==> src/rtl/dbg_pkg.sv <==
// rtl/dbg_pkg.sv - shared FSM encoding, ASCII constants and hex digit helper for the hexdump scheduler
package dbg_pkg;

  typedef enum logic [2:0] {
    IDLE   = 3'd0,
    TAG    = 3'd1,
    COLON  = 3'd2,
    DIGITS = 3'd3,
    EOL    = 3'd4
  } dbg_state_t;

  localparam logic [7:0] ASCII_COLON = 8'h3A;
  localparam logic [7:0] ASCII_LF    = 8'h0A;
  localparam logic [7:0] ASCII_ZERO  = 8'h30;
  localparam logic [7:0] ASCII_A_UC  = 8'h41;
  localparam logic [7:0] ASCII_A_LC  = 8'h61;

  function automatic logic [7:0] hex2ascii(input logic [3:0] nibble, input logic lowercase);
    if (nibble < 4'd10) begin
      return ASCII_ZERO + {4'h0, nibble};
    end else if (lowercase) begin
      return ASCII_A_LC + {4'h0, nibble} - 8'd10;
    end else begin
      return ASCII_A_UC + {4'h0, nibble} - 8'd10;
    end
  endfunction

endpackage

==> src/rtl/dbg_nibble_shift.sv <==
// rtl/dbg_nibble_shift.sv - 32-bit capture register that walks the word out MSB nibble first
module dbg_nibble_shift (
  input  logic        clk,
  input  logic        n_rst,
  input  logic        load,
  input  logic        shift,
  input  logic [31:0] din,
  output logic [3:0]  nibble,
  output logic [3:0]  next_nibble
);

  logic [31:0] sr;

  always_ff @(posedge clk or negedge n_rst) begin
    if (!n_rst) begin
      sr <= '0;
    end else if (load) begin
      sr <= din;
    end else if (shift) begin
      sr <= {sr[27:0], 4'h0};
    end
  end

  // next_nibble lets the scheduler register the following digit on the same edge it shifts
  assign nibble      = sr[31:28];
  assign next_nibble = sr[27:24];

endmodule

==> src/rtl/dbg_hexdump_sched.sv <==
// rtl/dbg_hexdump_sched.sv - round-robin grant of debug words, streamed as "T:HHHHHHHH\n" records
module dbg_hexdump_sched
  import dbg_pkg::*;
#(
  parameter int NREQ      = 4,
  parameter bit LOWERCASE = 1'b0
) (
  input  logic                 clk,
  input  logic                 n_rst,
  input  logic [NREQ-1:0]      req,
  input  logic [32*NREQ-1:0]   word,
  output logic [NREQ-1:0]      ack,
  output logic [7:0]           tx_data,
  output logic                 tx_valid,
  input  logic                 tx_ready,
  output logic                 busy
);

  localparam int IW = (NREQ > 1) ? $clog2(NREQ) : 1;
  localparam logic [IW-1:0] PTR_RST = IW'(NREQ - 1);

  dbg_state_t    state;
  logic [IW-1:0] ptr;
  logic [IW-1:0] win;
  logic [IW-1:0] cand;
  logic [2:0]    dcnt;
  logic [31:0]   win_word;
  logic [3:0]    nib;
  logic [3:0]    nib_next;
  logic          grant;
  logic          xfer;

  // Scanning from the farthest offset down leaves the nearest requester after ptr as winner.
  always_comb begin
    win  = ptr;
    cand = '0;
    for (int k = NREQ; k >= 1; k--) begin
      cand = IW'((int'(ptr) + k) % NREQ);
      if (req[cand]) begin
        win = cand;
      end
    end
  end

  always_comb begin
    win_word = '0;
    for (int i = 0; i < NREQ; i++) begin
      if (win == IW'(i)) begin
        win_word = word[32*i +: 32];
      end
    end
  end

  assign grant = (state == IDLE) && (|req);
  assign xfer  = tx_valid && tx_ready;

  dbg_nibble_shift u_shift (
    .clk         (clk),
    .n_rst       (n_rst),
    .load        (grant),
    .shift       ((state == DIGITS) && xfer),
    .din         (win_word),
    .nibble      (nib),
    .next_nibble (nib_next)
  );

  always_ff @(posedge clk or negedge n_rst) begin
    if (!n_rst) begin
      state    <= IDLE;
      ptr      <= PTR_RST;
      ack      <= '0;
      tx_data  <= 8'h00;
      tx_valid <= 1'b0;
      busy     <= 1'b0;
      dcnt     <= '0;
    end else begin
      ack <= '0;
      case (state)
        IDLE: begin
          if (grant) begin
            state    <= TAG;
            ptr      <= win;
            ack      <= NREQ'(1) << win;
            tx_data  <= hex2ascii(4'(win), LOWERCASE);
            tx_valid <= 1'b1;
            busy     <= 1'b1;
            dcnt     <= '0;
          end
        end
        TAG: begin
          if (xfer) begin
            state   <= COLON;
            tx_data <= ASCII_COLON;
          end
        end
        COLON: begin
          if (xfer) begin
            state   <= DIGITS;
            tx_data <= hex2ascii(nib, LOWERCASE);
          end
        end
        DIGITS: begin
          if (xfer) begin
            dcnt <= dcnt + 3'd1;
            if (dcnt == 3'd7) begin
              state   <= EOL;
              tx_data <= ASCII_LF;
            end else begin
              tx_data <= hex2ascii(nib_next, LOWERCASE);
            end
          end
        end
        EOL: begin
          if (xfer) begin
            state    <= IDLE;
            tx_valid <= 1'b0;
            busy     <= 1'b0;
          end
        end
        default: begin
          state    <= IDLE;
          tx_valid <= 1'b0;
          busy     <= 1'b0;
        end
      endcase
    end
  end

endmodule

==> config.mk <==
export PLATFORM = ihp-sg13g2
export DESIGN_NAME = dbg_hexdump_sched
export DESIGN_NICKNAME = d
export VERILOG_FILES = /design/src/rtl/dbg_pkg.sv /design/src/rtl/dbg_nibble_shift.sv /design/src/rtl/dbg_hexdump_sched.sv
export SDC_FILE = /design/constraint.sdc
export NUM_CORES = 1
export LEC_CHECK = 0
export BUFFER_PORTS_ARGS = -buffer_cell sg13g2_buf_2
export CORE_AREA = 18 18 147 150
export DETAILED_ROUTE_END_ITERATION = 8
export DIE_AREA = 0 0 165 168
export HOLD_SLACK_MARGIN = 0.1
export PLACE_DENSITY = 0.87
export SKIP_CTS_REPAIR_TIMING = 1
export SYNTH_ARGS = -nofsm -noshare
export SYNTH_HDL_FRONTEND = slang
export SYNTH_SLANG_ARGS = --single-unit
export TNS_END_PERCENT = 30
==> constraint.sdc <==
create_clock -name clk -period 2.9 [get_ports clk]
set_input_delay 0.58 -clock clk [delete_from_list [all_inputs] [get_ports clk]]
set_output_delay 0.58 -clock clk [all_outputs]
set_load 0.05 [all_outputs]
==> reports/summary.txt, run 1 <==
status - complete, no violations
Synthesized Nets - 846
Crit Path Category - register to register
register area share after synthesis - 25.37%
clk slew on worst S/H paths - 0.05 ns
Min-Delay Endpoint - u_shift.sr[2]
RSZ-0062 raised after global routing - false
Switching Share - 39.13%
CTS tree - done
initial drt markers - 589
post-synth cell types - 34
Hold/Removal Path Class - register to register
number of global-route vias before repair - 5950
Net Switching - 0.001594 W
CP Capture Type - register
IO buf count - 147
synthesized area per cell - 13.85 sq um
Slew headroom - 86.46%
Pwr per Cell Area - 370.3 mW/mm^2
n_diodes - 0
synthesis-stage register bit count - 51
Multi-input gate area - 0.006060 sq mm
drt total wl - 25070 um
Hold WS - 0.2926 ns
Crit Path Max Fanout - 8
Yosys warnings - 1
Crit path required time - 3.01 ns
Layout Cells excl Fill - 901
Pwr Total - 0.004073 W
Worst setup SP type - register
first-pass GRT wire length - 38530 um
Fill cells - 846
io pins - 149
worst hold start - u_shift.sr[2]
Area Overhead vs Synth - 11.66%
TritonRoute pass-1 iters - 4
total global-route track usage - 11.81%
Yosys top cell by area - dfrbpq_1
die area - 0.02772 sq mm
VDD IR max - 0.008449 V
Final Max Tran Viols - 0
Post-route DRC - 0
antenna-violating nets left - 0
gp weighted congestion - 0.5773
reg2reg setup slack - 0.80 ns
max-fanout violation count - 0
top-area cell type share of the netlist area - 25.37%
r2r endpoint - u_shift.sr[25]
share of cells above drive strength 1 - 18.09%
CTS Buffer Depth - 2
Setup-failing EPs final - 0
Leak Pwr - 409.4 nW
via/cell ratio - 7.070
Clock Latency Late Sink - 0.24 ns
Synth area leaders - dfrbpq_1 (25%), and4_1 (13%), a21oi_1 (9.7%)
power share of the combinational group - 56.7%
max frequency - 476.2 MHz
global route total overflow - 0
CTS sink count - 51
Reg power frac - 36.7%
Core Rows - 34
initial antenna violation count - 0
Pint - 0.002479 W
worst clock skew - 0.007478 ns
Starting Density - 59.58%
setup TNS - 0 ns
FF/Latch Area - 0.002498 sq mm
Post-Syn Area - 0.009850 sq mm
DR vias - 6370
pin count of the biggest net entering global routing - 9
width of the die - 165 um
# Taps - 0
Primary FF master, synth - dfrbpq_1
Crit Reg-Reg Startpoint - ptr[1]
Worst Tran Pin Value - 0.3396 ns
Routed WL per cell - 27.82 um
Clk pwr share - 6.6%
Max-Cap Viols - 0
dpl hpwl - 21000 um
Die Y - 168 um
Period minus WS final - 2.100 ns
dpl cells - 887
critical path arrival - 2.21 ns
final-report hold violation count - 0
fin crit share - 72.41%
H-tree depth - 3
Core Box Area - 0.01653 sq mm
hold path cells - 2
Reg2Reg Depth - 12
Gate Count Post-Synth - 711
TritonCTS Buffers - 9
final net count - 1033
Root Buffer - buf_4
## synthesized netlist by cell type (2+ instances only)
library cell  number
nand2b_1          49
or2_1              4
xnor2_1            2
nor3_1             5
o21ai_1           60
nand3b_1           6
buf_8             22
nor2b_1            6
a21oi_2            2
and4_1            89
inv_1              6
a21o_1             4
a22oi_1           30
a21oi_1          105
buf_2             43
a221oi_1          11
nor2_1            12
nor4_1            45
mux2_1            40
and2_1            13
buf_4             11
and3_1             2
buf_1             19
nand3_1           10
dfrbpq_1          51
nand2_1           56
## per-layer routing
metal   share of wire (%)  vias up  routed length [um]  global-route usage, %
Metal1                  -     3077                   -                      -
Metal2                 51     2888               12880                  31.44
Metal3                 40      403               10040                  16.64
Metal4                8.6        2                2144                 0.6742
Metal5              0.036        -                   9                      0
## critical path: stages (launching register included)
cell and delay [ns]:
dfrbpq_1 0.25, buf_1 0.23, buf_1 0.16, buf_1 0.15, buf_1 0.16, buf_1 0.16, buf_1 0.18, buf_1 0.16
nand2b_1 0.09, a21oi_1 0.04, nor4_1 0.19, mux2_1 0.14, o21ai_1 0.05
## flip-flops by register name, indices dropped and copies added (netlist names)
register,flops
u_shift.sr,32
dcnt,3
busy,1
state,3
tx_data,6
ptr,2
ack,4
## cell usage in the layout, fill, tap and decap left out, types with 6 or more instances in the layout
cell type	instances
nand2b_1	49
nor4_1	45
nand3_1	10
inv_1	11
and4_1	89
nor2_1	12
dfrbpq_1	51
nand2_1	56
a21oi_1	105
buf_2	148
nand3b_1	6
a221oi_1	11
buf_4	9
buf_1	124
mux2_1	40
o21ai_1	60
nor2b_1	6
and2_1	13
a22oi_1	30
## cell type report
class,count,share of cell area [%]
Multi-Input combinational cell,557,55.10
Timing Repair Buffer,272,20.39
Sequential cell,51,22.72
Tie cell,1,0.06598
Clock inverter,5,0.2474
Inverter,6,0.2969
Clock buffer,9,1.188
## through the flow
stage               area [sq um]  util, %  setup WS, ns
global placement           10840    65.57        0.7972
detailed placement         10840    65.57        0.6848
CTS                        11000    66.53        0.8183
global route               11000    66.53        0.6191
floorplan                   9850        -         1.451
finish                     11000    66.53        0.8000
## worst max-delay path by stage
stage	from	end	slack (ns)	cells after the start
floorplan	req[2]	u_shift.sr[0]	1.45	9
global placement	req[3]	u_shift.sr[26]	0.80	11
detailed placement	req[3]	u_shift.sr[25]	0.68	11
CTS	ptr[1]	u_shift.sr[25]	0.82	12
global route	ptr[1]	u_shift.sr[25]	0.62	12
finish	ptr[1]	u_shift.sr[25]	0.80	12
## cell families (layout without fill, tap and decap cells)
kind of cell           count (synthesis)  count (layout)  synth area share [%]
multiplexers                          40              40                 7.369
AO/OA/AOI/OAI                        212             212                 20.93
flip-flops                            51              51                 25.37
XOR/XNOR                               2               2                0.2947
AND/OR/NAND/NOR                      303             303                 32.92
other                                  1               1               0.07369
buffers and inverters                102             292                 13.04
## power by group through the flow
stage | registers (W) | clock network [W] | logic, W
final | 0.00149 | 0.000270 | 0.00231
after global placement | 0.00150 | 0 | 0.00216
after CTS | 0.00149 | 0.000274 | 0.00227
after detailed placement | 0.00151 | 0 | 0.00226
after global routing | 0.00152 | 0.000302 | 0.00252
after floorplan | 0.00150 | 0 | 0.00195
(Power assumes the default switching activity.)
==> inputs of run 2 (changes only) <==
--- a/config.mk
+++ b/config.mk
@@ -6,11 +6,11 @@
 export NUM_CORES = 1
 export LEC_CHECK = 0
 export BUFFER_PORTS_ARGS = -buffer_cell sg13g2_buf_2
-export CORE_AREA = 18 18 147 150
+export CORE_AREA = 18 18 151 154
 export DETAILED_ROUTE_END_ITERATION = 8
-export DIE_AREA = 0 0 165 168
+export DIE_AREA = 0 0 169 172
 export HOLD_SLACK_MARGIN = 0.1
-export PLACE_DENSITY = 0.87
+export PLACE_DENSITY = 0.82
 export SKIP_CTS_REPAIR_TIMING = 1
 export SYNTH_ARGS = -nofsm -noshare
 export SYNTH_HDL_FRONTEND = slang
==> constraint.sdc (replaced) <==
create_clock -name clk -period 2 [get_ports clk]
set_input_delay 0.4 -clock clk [delete_from_list [all_inputs] [get_ports clk]]
set_output_delay 0.4 -clock clk [all_outputs]
set_load 0.05 [all_outputs]
==> run 2 against run 1 <==
  * Fmax increased by 30%
  * First-iteration DRC count decreased by 13%
  * Setup slack got worse by 0.41 ns
  * Final area increased by 1.8%
  * Total power increased by 48%
  * Largest power group unchanged
  * Highest routed layer unchanged
==> reports/summary.txt, run 2 (synthesized netlist as in run 1, its figures left out) <==
status - complete, no violations (unchanged)
most flop-heavy register - u_shift.sr (unchanged)
final net count - 1048 (was 1033)
die area - 0.02907 sq mm (was 0.02772 sq mm)
commonest cells after routing, fill and taps aside - buf_2 (155), buf_1 (127), a21oi_1 (105) (was buf_2 (148), buf_1 (124), a21oi_1 (105))
Root Buffer - buf_4 (unchanged)
Routed WL per cell - 27.90 um (was 27.82 um)
IO buf count - 147 (unchanged)
Clock Latency Late Sink - 0.24 ns (about the same)
n_diodes - 0 (unchanged)
critical path arrival - 1.73 ns (was 2.21 ns)
CP Capture Type - register (unchanged)
dpl hpwl - 21080 um (was 21000 um)
Setup-failing EPs final - 0 (unchanged)
Core Box Area - 0.01753 sq mm (was 0.01653 sq mm)
setup TNS - 0 ns (unchanged)
Die Y - 172 um (was 168 um)
Max-Cap Viols - 0 (unchanged)
width of the die - 169 um (was 165 um)
commonest non-fill, non-tap cell in the layout - buf_2 (unchanged)
via/cell ratio - 7.013 (was 7.070)
final-report hold violation count - 0 (unchanged)
TritonCTS Buffers - 9 (unchanged)
first-pass GRT wire length - 40080 um (was 38530 um)
share of cells above drive strength 1 - 19.10% (was 18.09%)
RSZ-0062 raised after global routing - false (unchanged)
max reg flops - 32 (unchanged)
max frequency - 621.4 MHz (was 476.2 MHz)
biggest regs - u_shift.sr (32), tx_data (6), ack (4) (unchanged)
Leak Pwr - 459.8 nW (was 409.4 nW)
WL Metal4 - 1791 um (was 2144 um)
Post-route DRC - 0 (unchanged)
TritonRoute pass-1 iters - 5 (was 4)
Metal3 WL - 11720 um (was 10040 um)
io pins - 149 (unchanged)
H-tree depth - 3 (unchanged)
gp weighted congestion - 0.5823 (was 0.5773)
drt total wl - 25560 um (was 25070 um)
Slew headroom - 87.83% (was 86.46%)
CTS tree - done (unchanged)
Crit Path Category - register to register (unchanged)
clk slew on worst S/H paths - 0.05 ns (about the same)
design area - 0.01120 sq mm (was 0.01100 sq mm)
global route total overflow - 0 (unchanged)
DR vias - 6424 (was 6370)
Hold WS - 0.2987 ns (was 0.2926 ns)
CTS Buffer Depth - 2 (unchanged)
Core Rows - 35 (was 34)
Metal2 Wirelength - 12030 um (was 12880 um)
Worst Tran Pin Value - 0.3051 ns (was 0.3396 ns)
max-fanout violation count - 0 (unchanged)
# Taps - 0 (unchanged)
Worst setup SP type - register (unchanged)
total global-route track usage - 11.85% (was 11.81%)
antenna-violating nets left - 0 (unchanged)
worst clock skew - 0.006156 ns (was 0.007478 ns)
Starting Density - 56.20% (was 59.58%)
Crit Path Max Fanout - 8 (unchanged)
initial drt markers - 515 (was 589)
VDD IR max - 0.008754 V (was 0.008449 V)
Hold/Removal Path Class - register to register (unchanged)
Final Max Tran Viols - 0 (unchanged)
number of global-route vias before repair - 6177 (was 5950)
initial antenna violation count - 0 (unchanged)
Period minus WS final - 1.609 ns (was 2.100 ns)
Area Overhead vs Synth - 13.72% (was 11.66%)
CTS sink count - 51 (unchanged)
Pwr per Cell Area - 539.8 mW/mm^2 (was 370.3 mW/mm^2)
DP Area - 0.01104 sq mm (was 0.01084 sq mm)
fin crit share - 80.46% (was 72.41%)
post-layout util - 63.91% (was 66.53%)
hold path cells - 2 (unchanged)
Crit path required time - 2.12 ns (was 3.01 ns)
Reg2Reg Depth - 9 (was 12)
pin count of the biggest net entering global routing - 9 (unchanged)
==> run 2: cell count changes in the layout (fill, tap and decap cells not counted) <==
cell   previous run  this run
buf_1           124       127
buf_2           148       155
buf_8             0         5
==> run 2: layout make-up <==
type                    count  area (sq um)
flip-flops and latches     51          2498
repair buffers            287          2446
fillers                   931          6325
inverters                   6         32.66
multi-input cells         557          6060
clock inverters             5         27.22
tie cells                   1         7.258
clock buffers               9         130.6
==> run 2: critical path: stages, from the launching register on <==
cell	delay, ns
dfrbpq_1	0.29
buf_1	0.19
buf_1	0.15
buf_1	0.17
buf_1	0.17
nand2b_1	0.10
a21oi_1	0.03
nor4_1	0.18
mux2_1	0.14
o21ai_1	0.05
==> run 2: through the flow <==
step | setup WS, ns | power (W) | instances
2_1_floorplan | 0.7217 | 0.005006 | 711
3_3_place_gp | 0.2653 | 0.005424 | 902
3_5_place_dp | 0.1909 | 0.005574 | 902
4_1_cts | 0.4162 | 0.005997 | 916
5_1_grt | 0.2124 | 0.006449 | 916
6_report | 0.3907 | 0.006047 | 916
==> run 2: final timing paths <==
| path | slack, ns | to | from |
|---|---|---|---|
| max in group asynchronous | 1.04 | tx_data[0] | n_rst |
| setup reg to reg | 0.39 | u_shift.sr[4] | ptr[1] |
| hold / removal | 0.30 | u_shift.sr[0] | u_shift.sr[0] |
| hold reg to reg | 0.30 | u_shift.sr[0] | u_shift.sr[0] |
| setup / recovery | 0.39 | u_shift.sr[4] | ptr[1] |
| min in group asynchronous | 0.41 | u_shift.sr[19] | n_rst |
==> run 2: metal layers <==
| layer | GRT usage (%) | part of all wire, % |
|---|---|---|
| Metal4 | 0.2089 | 7.0 |
| Metal3 | 18.38 | 46 |
| Metal5 | 0 | 0.059 |
| Metal2 | 30.39 | 47 |
==> run 2: report_power, final <==
part           total, W  switching, W  internal, W
sequential      0.00218      0.000240      0.00194
combinational   0.00345       0.00188      0.00157
clock          0.000410      0.000236     0.000174
==> inputs of run 3 (changes only) <==
==> constraint.sdc (replaced) <==
create_clock -name clk -period 1.7 [get_ports clk]
set_input_delay 0.34 -clock clk [delete_from_list [all_inputs] [get_ports clk]]
set_output_delay 0.34 -clock clk [all_outputs]
set_load 0.05 [all_outputs]
==> run 3 against run 2 <==
  * Core utilization is 1.5 points higher
  * Count of clock-buffer cells in the layout unchanged
  * Critical path depth is the same
  * Fmax rose by 2.7%
  * Combinational power up 22%
  * Total power rose by 19%
  * Critical path type unchanged
  * Sequential power rose by 17%
  * Setup slack got worse by 0.26 ns
  * Critical endpoint is now u_shift.sr[16]
==> reports/summary.txt, run 3 (synthesized netlist as in run 1, its figures left out) <==
TritonRoute pass-1 iters - 4 (was 5)
dpl hpwl - 21490 um (was 21080 um)
commonest non-fill, non-tap cell in the layout - buf_2 (unchanged)
Post-route DRC - 0 (unchanged)
initial antenna violation count - 0 (unchanged)
Clock Latency Late Sink - 0.23 ns (was 0.24 ns)
CTS tree - done (unchanged)
Layout Cells excl Fill - 928 (was 916)
Setup-failing EPs final - 0 (unchanged)
status - complete, no violations (unchanged)
worst clock skew - 0.009990 ns (was 0.006156 ns)
antenna-violating nets left - 0 (unchanged)
total global-route track usage - 11.64% (was 11.85%)
sum of buffers and inverters on the critical path - 4 (unchanged)
Leak Pwr - 450.6 nW (was 459.8 nW)
pin count of the biggest net entering global routing - 9 (unchanged)
CP Capture Type - register (unchanged)
critical path arrival - 1.66 ns (was 1.73 ns)
most used cell, CP - buf_4 (was buf_1)
Worst Tran Pin Value - 0.3061 ns (was 0.3051 ns)
# Taps - 0 (unchanged)
biggest regs - u_shift.sr (32), tx_data (6), ack (4) (unchanged)
Crit Path Max Fanout - 8 (unchanged)
clk slew on worst S/H paths - 0.05 ns (about the same)
global route total overflow - 0 (unchanged)
final-report hold violation count - 0 (unchanged)
Starting Density - 56.20% (unchanged)
first-pass GRT wire length - 39560 um (was 40080 um)
commonest cells after routing, fill and taps aside - buf_2 (184), a21oi_1 (105), buf_1 (101) (was buf_2 (155), buf_1 (127), a21oi_1 (105))
crit-path cells - nand2_2, buf_8, a21oi_1, nor3_2, buf_4, buf_4, buf_1, mux2_1, o21ai_1 (was buf_1, buf_1, buf_1, buf_1, nand2b_1, a21oi_1, nor4_1, mux2_1, o21ai_1)
IO buf count - 147 (unchanged)
hold path cells - 2 (unchanged)
number of global-route vias before repair - 6062 (was 6177)
dpl cells - 914 (was 902)
Worst setup SP type - register (unchanged)
FF/Latch Area - 0.002498 sq mm (unchanged)
CP max stage cell - dfrbpq_1 (unchanged)
fin crit share - 92.21% (was 80.46%)
CP Depth - 9 (unchanged)
n_diodes - 0 (unchanged)
final net count - 1060 (was 1048)
Max-Cap Viols - 0 (unchanged)
Die Y - 172 um (unchanged)
gp weighted congestion - 0.5849 (was 0.5823)
Crit Path Category - register to register (unchanged)
Fill cells - 920 (was 931)
io pins - 149 (unchanged)
RSZ-0062 raised after global routing - false (unchanged)
Slew headroom - 87.79% (was 87.83%)
Multi-input gate area - 0.006060 sq mm (unchanged)
VDD IR max - 0.009994 V (was 0.008754 V)
Hold/Removal Path Class - register to register (unchanged)
CP delay by family, top - buffers and inverters (unchanged)
H-tree depth - 3 (unchanged)
via/cell ratio - 6.855 (was 7.013)
CTS sink count - 51 (unchanged)
Root Buffer - buf_4 (unchanged)
width of the die - 169 um (unchanged)
CTS Buffer Depth - 2 (unchanged)
Period minus WS final - 1.568 ns (was 1.609 ns)
CP peak stage delay - 0.24 ns (was 0.29 ns)
die area - 0.02907 sq mm (unchanged)
DR vias - 6361 (was 6424)
Area Overhead vs Synth - 16.45% (was 13.72%)
max frequency - 637.9 MHz (was 621.4 MHz)
max reg flops - 32 (unchanged)
Core Box Area - 0.01753 sq mm (unchanged)
share of cells above drive strength 1 - 22.95% (was 19.10%)
drt total wl - 25710 um (was 25560 um)
Pwr per Cell Area - 629.8 mW/mm^2 (was 539.8 mW/mm^2)
Pwr Total - 0.007224 W (was 0.006047 W)
Reg2Reg Depth - 9 (unchanged)
Crit path required time - 1.80 ns (was 2.12 ns)
Routed WL per cell - 27.70 um (was 27.90 um)
initial drt markers - 542 (was 515)
TritonCTS Buffers - 9 (unchanged)
Final Max Tran Viols - 0 (unchanged)
most flop-heavy register - u_shift.sr (unchanged)
max-fanout violation count - 0 (unchanged)
Core Rows - 35 (unchanged)
-- run 3: cell count changes in the layout (fill, tap and decap cells not counted), sizes merged --
cell,previous run,this run
buf,296,308
-- run 3: final timing paths --
| kind | slack [ns] | start | end |
|---|---|---|---|
| hold reg to reg | 0.30 | u_shift.sr[2] | u_shift.sr[2] |
| hold / removal | 0.30 | u_shift.sr[2] | u_shift.sr[2] |
| max in group asynchronous | 0.91 | n_rst | tx_data[5] |
| setup / recovery | 0.13 | ptr[0] | u_shift.sr[16] |
| min in group asynchronous | 0.33 | n_rst | ack[1] |
| setup reg to reg | 0.13 | ptr[0] | u_shift.sr[16] |
-- run 3: stage by stage --
| step | setup WS (ns) | utilization, % | hold WS (ns) | setup TNS, ns | area [sq um] |
|---|---|---|---|---|---|
| after floorplan | 0.4217 | - | 0.2664 | 0 | 9850 |
| after global placement | 0.1659 | 64.46 | 0.2809 | 0 | 11300 |
| after detailed placement | -0.01955 | 64.54 | 0.2880 | -0.04817 | 11310 |
| after CTS | 0.1527 | 65.45 | 0.3007 | 0 | 11470 |
| after global routing | 0.02679 | 65.45 | 0.3014 | 0 | 11470 |
| final | 0.1324 | 65.45 | 0.3010 | 0 | 11470 |
-- run 3: power breakdown --
part	internal [W]	total [W]	switching, W
registers	0.00229	0.00254	0.000249
logic	0.00194	0.00422	0.00228
clock network	0.000204	0.000468	0.000264
-- run 3: layout make-up --
type | count | share of cell area [%]
clock buffer | 9 | 1.139
clock inverter | 5 | 0.2373
inverter | 6 | 0.2847
multi-input combinational | 557 | 52.83
sequential | 51 | 21.78
tie | 1 | 0.06327
timing repair buffer | 299 | 23.66
-- run 3: metal layers --
layer   share of wire [%]  routed length, um  up-vias  GRT usage, %
Metal2                 48              12360     2886         30.32
Metal1                  -                  -     3136             -
Metal5              0.019                  5        -             0
Metal3                 45              11490      336         17.40
Metal4                7.2               1854        3        0.6106
-- run 3: worst reg2reg max path: cells and delay by family, from the launching register on --
family / cells / stage delay (ns)
AOI/OAI and AO/OA: 2 / 0.17
muxes: 1 / 0.23
buffers and inverters: 4 / 0.58
and+or+nand+nor: 2 / 0.21
DFF: 1 / 0.24
